==> src/rtl/instr_issue_pkg.sv <==
// Shared constants for the instruction issue unit.
// Watchdog option: INSTR_ISSUE_WATCHDOG_EN.
package instr_issue_pkg;

   localparam int DEPTH_DEF = 16;
   localparam int AW_DEF    = 4;

   localparam logic [2:0] ST_IDLE  = 3'd0;
   localparam logic [2:0] ST_FETCH = 3'd1;
   localparam logic [2:0] ST_ISSUE = 3'd2;
   localparam logic [2:0] ST_EXEC  = 3'd3;
   localparam logic [2:0] ST_DONE  = 3'd4;

   localparam logic [2:0] HALT_OP = 3'b111;

   localparam int OPC_HI = 15;
   localparam int OPC_LO = 13;
   localparam int OP_HI  = 12;
   localparam int OP_LO  = 11;

   localparam logic [5:0] WD_LIMIT = 6'd63;

   function automatic logic is_halt(input logic [15:0] word);
      return word[OPC_HI:OPC_LO] == HALT_OP;
   endfunction

endpackage

==> src/rtl/instr_issue_if.sv <==
// Start/wait handshake between the issue unit and the controller.
// master = issue unit, slave = controller.
interface instr_issue_if;

   logic        s;
   logic        w;
   logic [15:0] instr;

   modport master (output s, output instr, input w);
   modport slave  (input s, input instr, output w);

endinterface

==> src/rtl/instr_issue_buf.sv <==
// Program buffer: register file, synchronous write, combinational read.
// Contents are deliberately not reset.
module instr_buf #(
   parameter int AW    = 4,
   parameter int DEPTH = 2**AW
) (
   input  logic          clk,
   input  logic          we,
   input  logic [AW-1:0] waddr,
   input  logic [15:0]   wdata,
   input  logic [AW-1:0] raddr,
   output logic [15:0]   rdata
);

   logic [15:0] mem [DEPTH];

   always_ff @(posedge clk) begin
      if (we) mem[waddr] <= wdata;
   end

   assign rdata = mem[raddr];

endmodule

==> src/rtl/instr_issue.sv <==
// Instruction issue unit: steps a small program through the s/w handshake.
// Watchdog option: INSTR_ISSUE_WATCHDOG_EN.
module instr_issue
   import instr_issue_pkg::*;
#(
   parameter int AW    = AW_DEF,
   parameter int DEPTH = 2**AW
) (
   input  logic           clk,
   input  logic           reset,
   input  logic           load_en,
   input  logic [AW-1:0]  load_addr,
   input  logic [15:0]    load_data,
   input  logic           run,
   instr_issue_if.master  ctl,
   output logic [AW-1:0]  pc,
   output logic           busy,
   output logic           done,
   output logic [7:0]     issued,
   output logic           timeout
);

   logic [2:0]  state;
   logic [15:0] instr_q;
   logic [15:0] rdata;
   logic        idle_done;
   logic        start;
   logic        wd_hit;

   assign idle_done = (state == ST_IDLE) || (state == ST_DONE);
   assign start     = idle_done && run;

   instr_buf #(.AW(AW), .DEPTH(DEPTH)) u_buf (
      .clk   (clk),
      .we    (idle_done && load_en),
      .waddr (load_addr),
      .wdata (load_data),
      .raddr (pc),
      .rdata (rdata)
   );

   assign ctl.s     = (state == ST_ISSUE);
   assign ctl.instr = instr_q;
   assign busy      = (state == ST_ISSUE) || (state == ST_EXEC);
   assign done      = (state == ST_DONE);

`ifdef INSTR_ISSUE_WATCHDOG_EN
   logic [5:0] wd_cnt;
   logic       to_q;

   assign wd_hit  = (state == ST_EXEC) && !ctl.w &&
                    (wd_cnt == WD_LIMIT - 6'd1);
   assign timeout = to_q;

   // Counts EXEC cycles spent waiting; the 63rd one trips.
   always_ff @(posedge clk) begin
      if (!reset) begin
         wd_cnt <= '0;
         to_q   <= 1'b0;
      end else begin
         if (state == ST_ISSUE)
            wd_cnt <= '0;
         else if ((state == ST_EXEC) && !ctl.w)
            wd_cnt <= wd_cnt + 6'd1;
         if (start)
            to_q <= 1'b0;
         else if (wd_hit)
            to_q <= 1'b1;
      end
   end
`else
   assign wd_hit  = 1'b0;
   assign timeout = 1'b0;
`endif

   always_ff @(posedge clk) begin
      if (!reset) begin
         state   <= ST_IDLE;
         pc      <= '0;
         instr_q <= '0;
         issued  <= '0;
      end else begin
         case (state)
            ST_IDLE, ST_DONE: begin
               if (run) begin
                  pc     <= '0;
                  issued <= '0;
                  state  <= ST_FETCH;
               end
            end
            ST_FETCH: begin
               instr_q <= rdata;
               state   <= is_halt(rdata) ? ST_DONE : ST_ISSUE;
            end
            ST_ISSUE: begin
               state <= ST_EXEC;
            end
            ST_EXEC: begin
               if (ctl.w) begin
                  if (issued != 8'hFF) issued <= issued + 8'd1;
                  if (pc == AW'(DEPTH - 1)) begin
                     state <= ST_DONE;
                  end else begin
                     pc    <= pc + AW'(1);
                     state <= ST_FETCH;
                  end
               end else if (wd_hit) begin
                  state <= ST_DONE;
               end
            end
            default: state <= ST_IDLE;
         endcase
      end
   end

endmodule
==> src/flat_wrapper.sv <==
// flat-port wrapper written by rule: the top's interface ports become plain ports
module instr_issue_flat import instr_issue_pkg::*;
#(
   parameter int AW    = AW_DEF,
   parameter int DEPTH = 2**AW
)
  (clk, reset, load_en, load_addr, load_data, run, pc, busy, done, issued, timeout, ctl_s, ctl_instr, ctl_w);
  instr_issue_if ctl_i ();
  input  logic clk;
  input  logic reset;
  input  logic load_en;
  input  logic [AW-1:0] load_addr;
  input  logic [15:0] load_data;
  input  logic run;
  output logic [AW-1:0] pc;
  output logic busy;
  output logic done;
  output logic [7:0] issued;
  output logic timeout;
  output wire logic [$bits(ctl_i.s)-1:0] ctl_s;
  output wire logic [$bits(ctl_i.instr)-1:0] ctl_instr;
  input wire logic [$bits(ctl_i.w)-1:0] ctl_w;
  assign ctl_s = ctl_i.s;
  assign ctl_instr = ctl_i.instr;
  assign ctl_i.w = ctl_w;
  instr_issue #(.AW(AW), .DEPTH(DEPTH)) u_core (.clk(clk), .reset(reset), .load_en(load_en), .load_addr(load_addr), .load_data(load_data), .run(run), .ctl(ctl_i), .pc(pc), .busy(busy), .done(done), .issued(issued), .timeout(timeout));
endmodule
==> config.mk <==
export PLATFORM = ihp-sg13g2
export DESIGN_NAME = instr_issue_flat
export DESIGN_NICKNAME = d
export VERILOG_FILES = /design/src/rtl/instr_issue_pkg.sv /design/src/rtl/instr_issue_if.sv /design/src/rtl/instr_issue_buf.sv /design/src/rtl/instr_issue.sv /design/src/flat_wrapper.sv
export SDC_FILE = /design/constraint.sdc
export NUM_CORES = 1
export LEC_CHECK = 0
export BUFFER_PORTS_ARGS = -buffer_cell sg13g2_buf_2
export CAP_MARGIN = 10
export CORE_MARGIN = 20
export CORE_UTILIZATION = 50
export CTS_BUF_LIST = sg13g2_buf_8
export CTS_CLUSTER_SIZE = 7
export DETAILED_ROUTE_END_ITERATION = 8
export PLACE_DENSITY = 0.73
export SETUP_SLACK_MARGIN = 0.2
export SYNTH_ARGS = -nofsm -noshare
export SYNTH_HDL_FRONTEND = slang
export SYNTH_HIERARCHICAL = 1
export SYNTH_SLANG_ARGS = --single-unit
==> constraint.sdc <==
create_clock -name clk -period 1.4 [get_ports clk]
set_input_delay 0.07 -clock clk [delete_from_list [all_inputs] [get_ports clk]]
set_output_delay 0.07 -clock clk [all_outputs]
set_load 0.05 [all_outputs]
==> results of run 1 <==
## power breakdown
group	switching (mW)	internal [mW]	total, mW
Sequential	0.720	13.8	14.6
Combinational	0.924	1.62	2.55
Clock	2.14	3.01	5.15
## layer usage
layer / GRT usage / routed length [um] / vias up
Metal1: - / - / 4402
Metal5: 0 / 0 / -
Metal3: 0.139 / 20400 / 113
Metal2: 0.198 / 23500 / 3787
Metal4: 0 / 894 / 0
## cell type report
cell class              count  area [sq um]
multi-input cells         519          9230
repair buffers            269          3970
tie cells                 288          2090
flip-flops and latches    287         14100
clock buffers              57          1340
clock inverters             9          49.0
inverters                  16          92.5
fillers                  2145         17800
## Yosys cell counts, types with 2 or more instances
master / number / area share
buf_8: 25 / 0.024
nor3_1: 7 / 0.0026
a21oi_1: 22 / 0.0081
nor4_1: 3 / 0.0013
or3_1: 3 / 0.0015
mux4_1: 64 / 0.099
buf_2: 5 / 0.0018
buf_1: 49 / 0.014
nand3_1: 5 / 0.0018
and3_1: 5 / 0.0026
a22oi_1: 35 / 0.015
nand2_1: 38 / 0.011
nand3b_1: 3 / 0.0015
nor2b_1: 3 / 0.0011
or4_1: 2 / 0.0012
and2_1: 8 / 0.0029
mux2_1: 246 / 0.18
buf_4: 11 / 0.0065
buf_16: 7 / 0.013
inv_1: 15 / 0.0033
nor3_2: 5 / 0.0033
dfrbpq_1: 287 / 0.57
nand2b_2: 2 / 0.0012
nor2_2: 2 / 0.00088
nand2b_1: 19 / 0.0070
mux2_2: 13 / 0.011
tiehi: 2 / 0.00059
nand4_1: 3 / 0.0013
nor2_1: 16 / 0.0047
o21ai_1: 10 / 0.0037
## kinds of logic (layout without fill, tap and decap cells)
| family | after synthesis | count (layout) | synth area share |
|---|---|---|---|
| multiplexers | 323 | 323 | 0.290 |
| flip-flops | 287 | 287 | 0.569 |
| AND/OR/NAND/NOR | 127 | 127 | 0.0481 |
| buffers and inverters | 113 | 351 | 0.0632 |
| AO/OA/AOI/OAI | 69 | 69 | 0.0283 |
| other | 3 | 288 | 0.000882 |
## path summary, 6_finish.rpt
kind | start | end
setup / recovery | u_core/pc[2]$_SDFFE_PN0P_ | u_core/ctl.instr[0]$_SDFFE_PN0P_
hold / removal | load_data[15] | u_core/u_buf/mem[2][15]$_DFFE_PP_
setup reg to reg | u_core/pc[2]$_SDFFE_PN0P_ | u_core/ctl.instr[0]$_SDFFE_PN0P_
hold reg to reg | u_core/ctl.instr[13]$_SDFFE_PN0P_ | u_core/ctl.instr[13]$_SDFFE_PN0P_
## timing repair
item,CTS,global route
endpoints found under the setup margin,273,282
gates resized for setup,118,72
hold buffers,9,1
endpoints found under the hold margin,21,1
setup buffers,42,27
pin swaps,34,43
## state kept, by name (all words and copies together), names as in the netlist
signal            cells
u_core/u_buf/mem    256
u_core/ctl.instr     16
u_core/issued         8
u_core/pc             4
u_core/state          3
## layout by cell type (no fill, tap or decap), types with 5 or more instances in the layout
| cell | n |
|---|---|
| nor3_2 | 9 |
| a22oi_1 | 35 |
| mux2_2 | 13 |
| inv_1 | 24 |
| mux4_1 | 64 |
| tiehi | 287 |
| nand3_1 | 5 |
| dfrbpq_1 | 282 |
| nor2_2 | 11 |
| a21oi_2 | 7 |
| o21ai_1 | 10 |
| buf_1 | 86 |
| and2_1 | 7 |
| nor2_1 | 7 |
| buf_16 | 20 |
| buf_4 | 9 |
| buf_8 | 115 |
| nand2_1 | 22 |
| nand2_2 | 16 |
| dfrbpq_2 | 5 |
| and3_1 | 5 |
| nand2b_1 | 19 |
| buf_2 | 86 |
| dlygate4sd3_1 | 10 |
| mux2_1 | 246 |
| a21oi_1 | 16 |
## worst max-delay path: stages (launching register included)
cell and delay [ns]:
dfrbpq_2 0.26, buf_8 0.11, buf_16 0.08, buf_16 0.08
buf_1 0.09, mux4_1 0.23, a22oi_1 0.12, nand2_1 0.11
nand2_1 0.05, a21oi_1 0.05
## stage by stage
step / util / std cells / hold WS, ns
after floorplan: - / 1207 / 0.157
after global placement: 0.559 / 1300 / 0.265
after detailed placement: 0.559 / 1300 / 0.269
after CTS: 0.616 / 1417 / -0.00484
after global routing: 0.634 / 1445 / 0.00310
final: 0.634 / 1445 / 0.0301
==> results_dict.tcl, run 1 <==
set metrics [dict create \
    worst_ep_required_time_ns 1.57 \
    maxCapViolCount 0 \
    power_mw 22.3 \
    setup-tns-final_ns 0 \
    synth_flop_cell "dfrbpq_1" \
    dieWidth_um 262 \
    crit_fanout 7 \
    grt_pass1_vias 9026 \
    synth_area_sq_um 24700 \
    routed_wl_mm 44.8 \
    place_congestion 0.498 \
    vias 8302 \
    drc 0 \
    cts_tree "done" \
    max_freq_mhz 769 \
    ir_drop_uv 7030 \
    path_class "register to register" \
    fin_skew_ns 0.00894 \
    hp-class "input pin to register" \
    layout_min_cycle_time_ns 1.30 \
    startpoint_type "register" \
    first_pass_iters 4 \
    hold_violations 0 \
    wl_per_cell_um 31.0 \
    drv_fanout 0 \
    htree_num_levels 3 \
    setup_violations 0 \
    grt_setup_unrepaired "yes" \
    cts_buffers 50 \
    stdcell_area_sq_um 30800 \
    fp.dieH_um 262 \
    syn_inst 922 \
    cp-end-kind "register" \
    num_rows 58 \
    slew-limit-headroom 0.880 \
    drt_iter0_drc 408 \
    track_usage 0.0826 \
    io_buffers 55 \
    boundaryPins 57 \
    clk_pin_slew_ns 0.03 \
    slew_violations 0 \
    syn_area_per_cell_sq_um 26.8 \
    drive_above_1_share 0.208 \
    grt_pass1_wl_mm 65.9 \
    cts_sinks 287 \
    antenna_found_initial 0 \
    areaGrowthSynthToFinish_pct 24.9 \
    coreArea_sq_um 48600 \
    synth_cell_types 37 \
    clock_latency_ns 0.29 \
    grt_start_max_net_pins 9 \
    yosysWarnings 5 \
    n_antenna_cell 0 \
    start_util 0.508 \
    grt-ovfl-total 0 \
    leakage_nw 1380 \
    r2r_cells 9 \
    worst_slack_ns 0.0988 \
    yosys_register_bits 287 \
    dpl.hpwl_mm 31.4 \
    nets 1456 \
    period_share 0.929 \
    worstPathArrival_ns 1.47 \
    ant_nets 0 \
    status "complete, no violations" \
    hold_path_depth 2 \
    seq_area_frac_synth 0.569 \
    die_area_sq_um 68800 \
    avgViaCountPerCell 5.75 \
    dpl_worst_slack_ns -0.0765 \
    p_per_area_nw_per_um2 722 \
    rrSetupSlack_ns 0.1 \
    postPlaceCellArea_sq_um 27200 \
    tap_cells 0 \
    worst_pin_slew_ns 0.302 \
    cts_root_buffer "buf_8" \
    clock_path_buffers 3 \
]
Note: power is estimated with default switching activity, not from simulation.
==> run 2, diff against run 1 <==
--- a/config.mk
+++ b/config.mk
@@ -13,6 +13,7 @@
 export CTS_CLUSTER_SIZE = 7
 export DETAILED_ROUTE_END_ITERATION = 8
 export PLACE_DENSITY = 0.73
+export RECOVER_POWER = 25
 export SETUP_SLACK_MARGIN = 0.2
 export SYNTH_ARGS = -nofsm -noshare
 export SYNTH_HDL_FRONTEND = slang
==> results_dict.tcl, run 2 (synthesis gave the netlist of run 1 again) <==
set metrics [dict create \
    cpMaxStageDelayCell "dfrbpq_2" \
    crit_fanout 7 \
    wl_per_cell_um 30.9 \
    slew-limit-headroom 0.888 \
    p_int_mw 18.5 \
    power.share.combinational 0.114 \
    ant_nets 0 \
    p_sw_mw 3.78 \
    fin_skew_ns 0.00947 \
    track_usage 0.0826 \
    areaGrowthSynthToFinish_pct 24.4 \
    layout_min_cycle_time_ns 1.30 \
    place_congestion 0.498 \
    worst_slack_ns 0.102 \
    period_share 0.927 \
    io_buffers 55 \
    max_freq_mhz 770 \
    cpPeakStageDelay_ns 0.26 \
    cts_sinks 287 \
    p_per_area_nw_per_um2 724 \
    layout.cells.most_common "tiehi" \
    place_inst 1300 \
    dpl_worst_slack_ns -0.0765 \
    r2r-start "u_core/pc[2]$_SDFFE_PN0P_" \
    maxCapViolCount 0 \
    first_pass_iters 4 \
    worst_ep_required_time_ns 1.57 \
    metal4_length_um 794 \
    hp-class "input pin to register" \
    startpoint_type "register" \
    leakage_nw 1380 \
    dpl.hpwl_mm 31.4 \
    wl_metal3_mm 20.3 \
    tap_cells 0 \
    setup-tns-final_ns 0 \
    cts_tree "done" \
    fin_cells 1445 \
    drv_fanout 0 \
    clock_latency_ns 0.29 \
    hold_violations 0 \
    largest_register_ff_count 256 \
    antenna_found_initial 0 \
    setup_violations 0 \
    fp.dieH_um 262 \
    mostFrequentLayoutCells "tiehi (287), dfrbpq_1 (283), mux2_1 (246), buf_1 (126), buf_8 (116)" \
    stdcell_area_sq_um 30700 \
    vias 8342 \
    grt_pass1_wl_mm 65.9 \
    drc 0 \
    cp-startpoint "u_core/pc[2]$_SDFFE_PN0P_" \
    cp-end-kind "register" \
    boundaryPins 57 \
    grt_pass1_vias 9026 \
    pwr-share-seq 0.655 \
    p_clk_frac 0.232 \
    dieWidth_um 262 \
    grt-ovfl-total 0 \
    swShare 0.170 \
    postPlaceCellArea_sq_um 27200 \
    n_antenna_cell 0 \
    drive_above_1_share 0.176 \
    crit_chain "buf_8, buf_16, buf_16, buf_1, mux4_1, a22oi_1, nand2_1, nand2_1, a21oi_1" \
    hp-start "run" \
    num_rows 58 \
    coreArea_sq_um 48600 \
    ir_drop_uv 7020 \
    routed_wl_mm 44.7 \
    worstPathArrival_ns 1.47 \
    drt_iter0_drc 396 \
    nets 1456 \
    clk_pin_slew_ns 0.03 \
    avgViaCountPerCell 5.77 \
    path_class "register to register" \
    grt_start_max_net_pins 9 \
    status "complete, no violations" \
    worst_pin_slew_ns 0.280 \
    htree_num_levels 3 \
    start_util 0.508 \
    grt_setup_unrepaired "yes" \
    top_register "u_core/u_buf/mem" \
    wl_metal2_mm 23.5 \
    clock_path_buffers 3 \
    slew_violations 0 \
    cts_buffers 50 \
    cts_root_buffer "buf_8" \
    die_area_sq_um 68800 \
]
==> run 2: what timing repair did <==
action | 4_1_cts | 5_1_grt
pin swaps | 34 | 43
setup buffers | 42 | 27
hold endpoints to repair | 21 | 1
hold buffers | 9 | 1
setup endpoints to repair | 273 | 282
resized for setup | 118 | 72
==> run 2: cell type report <==
cell class / instances / area [sq um]
fill: 2162 / 17900
sequential: 287 / 14100
multi-input combinational: 519 / 9210
timing repair buffer: 269 / 3870
tie: 288 / 2090
clock buffer: 57 / 1340
inverter: 16 / 92.5
clock inverter: 9 / 49.0
==> run 2: routing by layer <==
| layer | global-route usage | vias up | share of wire |
|---|---|---|---|
| Metal1 | - | 4401 | - |
| Metal2 | 0.198 | 3815 | 0.53 |
| Metal3 | 0.139 | 122 | 0.46 |
| Metal4 | 0 | 4 | 0.018 |
| Metal5 | 0 | - | 0.00047 |
==> run 2: worst max-delay path: cells and delay by family (launching register included) <==
| family | cells | cell delay, ns |
|---|---|---|
| AOI/OAI and AO/OA | 2 | 0.16 |
| muxes | 1 | 0.23 |
| buffers and inverters | 4 | 0.36 |
| DFF | 1 | 0.26 |
| and+or+nand+nor | 2 | 0.15 |
==> run 2: power by group through the flow <==
stage	Combinational (mW)	Clock (mW)	Sequential [mW]
2_1_floorplan	1.94	0	14.4
3_3_place_gp	2.30	0	14.6
3_5_place_dp	2.36	0	14.7
4_1_cts	2.48	5.19	14.6
5_1_grt	2.75	5.46	14.7
6_report	2.53	5.15	14.6
==> run 2: metrics by stage <==
step | utilization | total power, mW | hold WS [ns]
after floorplan | - | 16.4 | 0.157
after CTS | 0.616 | 22.2 | -0.00484
after global placement | 0.559 | 16.9 | 0.265
after detailed placement | 0.559 | 17.0 | 0.269
final | 0.632 | 22.2 | 0.0295
after global routing | 0.632 | 22.9 | 0.00291
==> run 2: final timing paths <==
| check | cells after the start | to | slack (ns) |
|---|---|---|---|
| setup / recovery | 9 | u_core/ctl.instr[0]$_SDFFE_PN0P_ | 0.10 |
| hold reg to reg | 2 | u_core/ctl.instr[9]$_SDFFE_PN0P_ | 0.30 |
| setup reg to reg | 9 | u_core/ctl.instr[0]$_SDFFE_PN0P_ | 0.10 |
| hold / removal | 3 | u_core/state[0]$_SDFFE_PN0P_ | 0.03 |
==> run 3, diff against run 2 <==
--- a/config.mk
+++ b/config.mk
@@ -5,14 +5,14 @@
 export SDC_FILE = /design/constraint.sdc
 export NUM_CORES = 1
 export LEC_CHECK = 0
-export BUFFER_PORTS_ARGS = -buffer_cell sg13g2_buf_2
+export BUFFER_PORTS_ARGS = -buffer_cell sg13g2_buf_4
 export CAP_MARGIN = 10
-export CORE_MARGIN = 20
-export CORE_UTILIZATION = 50
+export CORE_MARGIN = 18
+export CORE_UTILIZATION = 25
 export CTS_BUF_LIST = sg13g2_buf_8
 export CTS_CLUSTER_SIZE = 7
 export DETAILED_ROUTE_END_ITERATION = 8
-export PLACE_DENSITY = 0.73
+export PLACE_DENSITY = 0.42
 export RECOVER_POWER = 25
 export SETUP_SLACK_MARGIN = 0.2
 export SYNTH_ARGS = -nofsm -noshare
==> results_dict.tcl, run 3 (synthesis gave the netlist of run 1 again) <==
set metrics [dict create \
    period_share 0.944 \
    die_area_sq_um 123000 \
    max_freq_mhz 757 \
    slew_violations 0 \
    rrSetupSlack_ns 0.08 \
    clk_pin_slew_ns 0.04 \
    clock_path_buffers 3 \
    track_usage 0.0572 \
    maxCapViolCount 0 \
    worst_slack_ns 0.0785 \
    coreArea_sq_um 97300 \
    p_clk_frac 0.236 \
    drt_iter0_drc 257 \
    cts_buffers 50 \
    largest_register_ff_count 256 \
    holdWs_ns 0.0666 \
    r2r_end "u_core/u_buf/mem[0][11]$_DFFE_PP_" \
    first_pass_iters 7 \
    wl_per_cell_um 36.6 \
    dpl_worst_slack_ns -0.0164 \
    swShare 0.174 \
    worst_ep_required_time_ns 1.59 \
    drc 0 \
    hp-start "ctl_w" \
    routed_wl_mm 53.3 \
    worst_pin_slew_ns 0.284 \
    boundaryPins 57 \
    fill_cells 6132 \
    setup_violations 0 \
    cp-end-kind "register" \
    ant_nets 0 \
    avgViaCountPerCell 5.71 \
    dieWidth_um 350 \
    cts_tree "done" \
    slew-limit-headroom 0.887 \
    setup-tns-final_ns 0 \
    leakage_nw 4350 \
    fin_skew_ns 0.00690 \
    power.share.combinational 0.117 \
    dpl.hpwl_mm 38.9 \
    r2r-start "u_core/state[1]$_SDFFE_PN0P_" \
    path_class "register to register" \
    p_int_mw 18.5 \
    vias 8323 \
    worstPathArrival_ns 1.51 \
    r2r_cells 8 \
    layout.cells.most_common "tiehi" \
    pwr-share-seq 0.648 \
    htree_num_levels 3 \
    tap_cells 0 \
    drive_above_1_share 0.180 \
    ir_drop_uv 7290 \
    clock_latency_ns 0.31 \
    cts_root_buffer "buf_8" \
    status "complete, no violations" \
    stdcell_area_sq_um 31600 \
    grt_pass1_wl_mm 77.0 \
    p_per_area_nw_per_um2 710 \
    hold_path_depth 4 \
    hold_violations 0 \
    num_rows 82 \
    grt_pass1_vias 9349 \
    fp.dieH_um 350 \
    antenna_found_initial 0 \
    p_sw_mw 3.90 \
    start_util 0.254 \
    crit_fanout 8 \
    grt-ovfl-total 0 \
    drv_fanout 0 \
    areaGrowthSynthToFinish_pct 28.2 \
    n_antenna_cell 0 \
    startpoint_type "register" \
    postPlaceCellArea_sq_um 28400 \
    grt_start_max_net_pins 9 \
    nets 1469 \
    hp-class "input pin to register" \
    min_to "u_core/state[2]$_SDFFE_PN0P_" \
    top_register "u_core/u_buf/mem" \
    grt_setup_unrepaired "yes" \
    layout_min_cycle_time_ns 1.32 \
    io_buffers 55 \
    mostFrequentLayoutCells "tiehi (287), dfrbpq_1 (282), mux2_1 (246), buf_1 (121), buf_8 (103)" \
    cts_sinks 287 \
    place_congestion 0.441 \
]
run 3: area by class of cell:
| type | count | area [sq um] | share of cell area |
|---|---|---|---|
| clock inverters | 8 | 43.5 | 0.00138 |
| tie cells | 288 | 2090 | 0.0661 |
| flip-flops and latches | 287 | 14100 | 0.445 |
| multi-input cells | 519 | 9170 | 0.290 |
| repair buffers | 282 | 4840 | 0.153 |
| inverters | 16 | 92.5 | 0.00292 |
| clock buffers | 57 | 1340 | 0.0425 |
run 3: worst max path at each step:
stage                                 start                                end  slack, ns  depth (start not counted)
2_1_floorplan     u_core/pc[2]$_SDFFE_PN0P_       u_core/state[2]$_SDFFE_PN0P_       0.18                          8
3_3_place_gp      u_core/pc[0]$_SDFFE_PN0P_  u_core/ctl.instr[12]$_SDFFE_PN0P_      -0.02                          7
3_5_place_dp      u_core/pc[2]$_SDFFE_PN0P_  u_core/ctl.instr[12]$_SDFFE_PN0P_      -0.02                          7
4_1_cts           u_core/pc[2]$_SDFFE_PN0P_  u_core/ctl.instr[12]$_SDFFE_PN0P_       0.04                          7
5_1_grt        u_core/state[1]$_SDFFE_PN0P_   u_core/u_buf/mem[0][2]$_DFFE_PP_      -0.04                          8
6_report       u_core/state[1]$_SDFFE_PN0P_  u_core/u_buf/mem[0][11]$_DFFE_PP_       0.08                          8
run 3: per-layer routing:
| layer | global-route usage | share of wire | wire length, um | vias to the layer above |
|---|---|---|---|---|
| Metal1 | - | - | - | 4431 |
| Metal2 | 0.133 | 0.53 | 28200 | 3816 |
| Metal3 | 0.0976 | 0.46 | 24600 | 66 |
| Metal4 | 0.00137 | 0.0089 | 477 | 10 |
| Metal5 | 0 | 0.00064 | 34 | - |
run 3: power groups by stage:
stage	Clock (mW)	Combinational (mW)	Sequential [mW]
after floorplan	0	1.94	14.4
final	5.29	2.62	14.5
after global placement	0	2.51	14.7
after CTS	5.41	2.64	14.6
after global routing	5.74	2.88	14.7
after detailed placement	0	2.52	14.7
run 3: what timing repair did:
item,CTS,global route
setup buffers,27,17
endpoints found under the setup margin,268,287
endpoints found under the hold margin,48,0
hold buffers,13,0
pin swaps,21,28
resized for setup,79,65
run 3: stage by stage:
stage,std cells,total power [mW],util
after CTS,1440,22.6,0.321
after global routing,1457,23.3,0.325
after floorplan,1207,16.4,-
final,1457,22.5,0.325
after detailed placement,1335,17.2,0.292
after global placement,1335,17.2,0.292
run 3: worst max-delay path, cell delays in order, from the launching register on:
cell and delay [ns]:
dfrbpq_2 0.18, nor2_2 0.09, and2_2 0.16, nand2b_1 0.12
buf_2 0.11, nor4_2 0.16, buf_4 0.15, buf_16 0.09
mux2_1 0.15
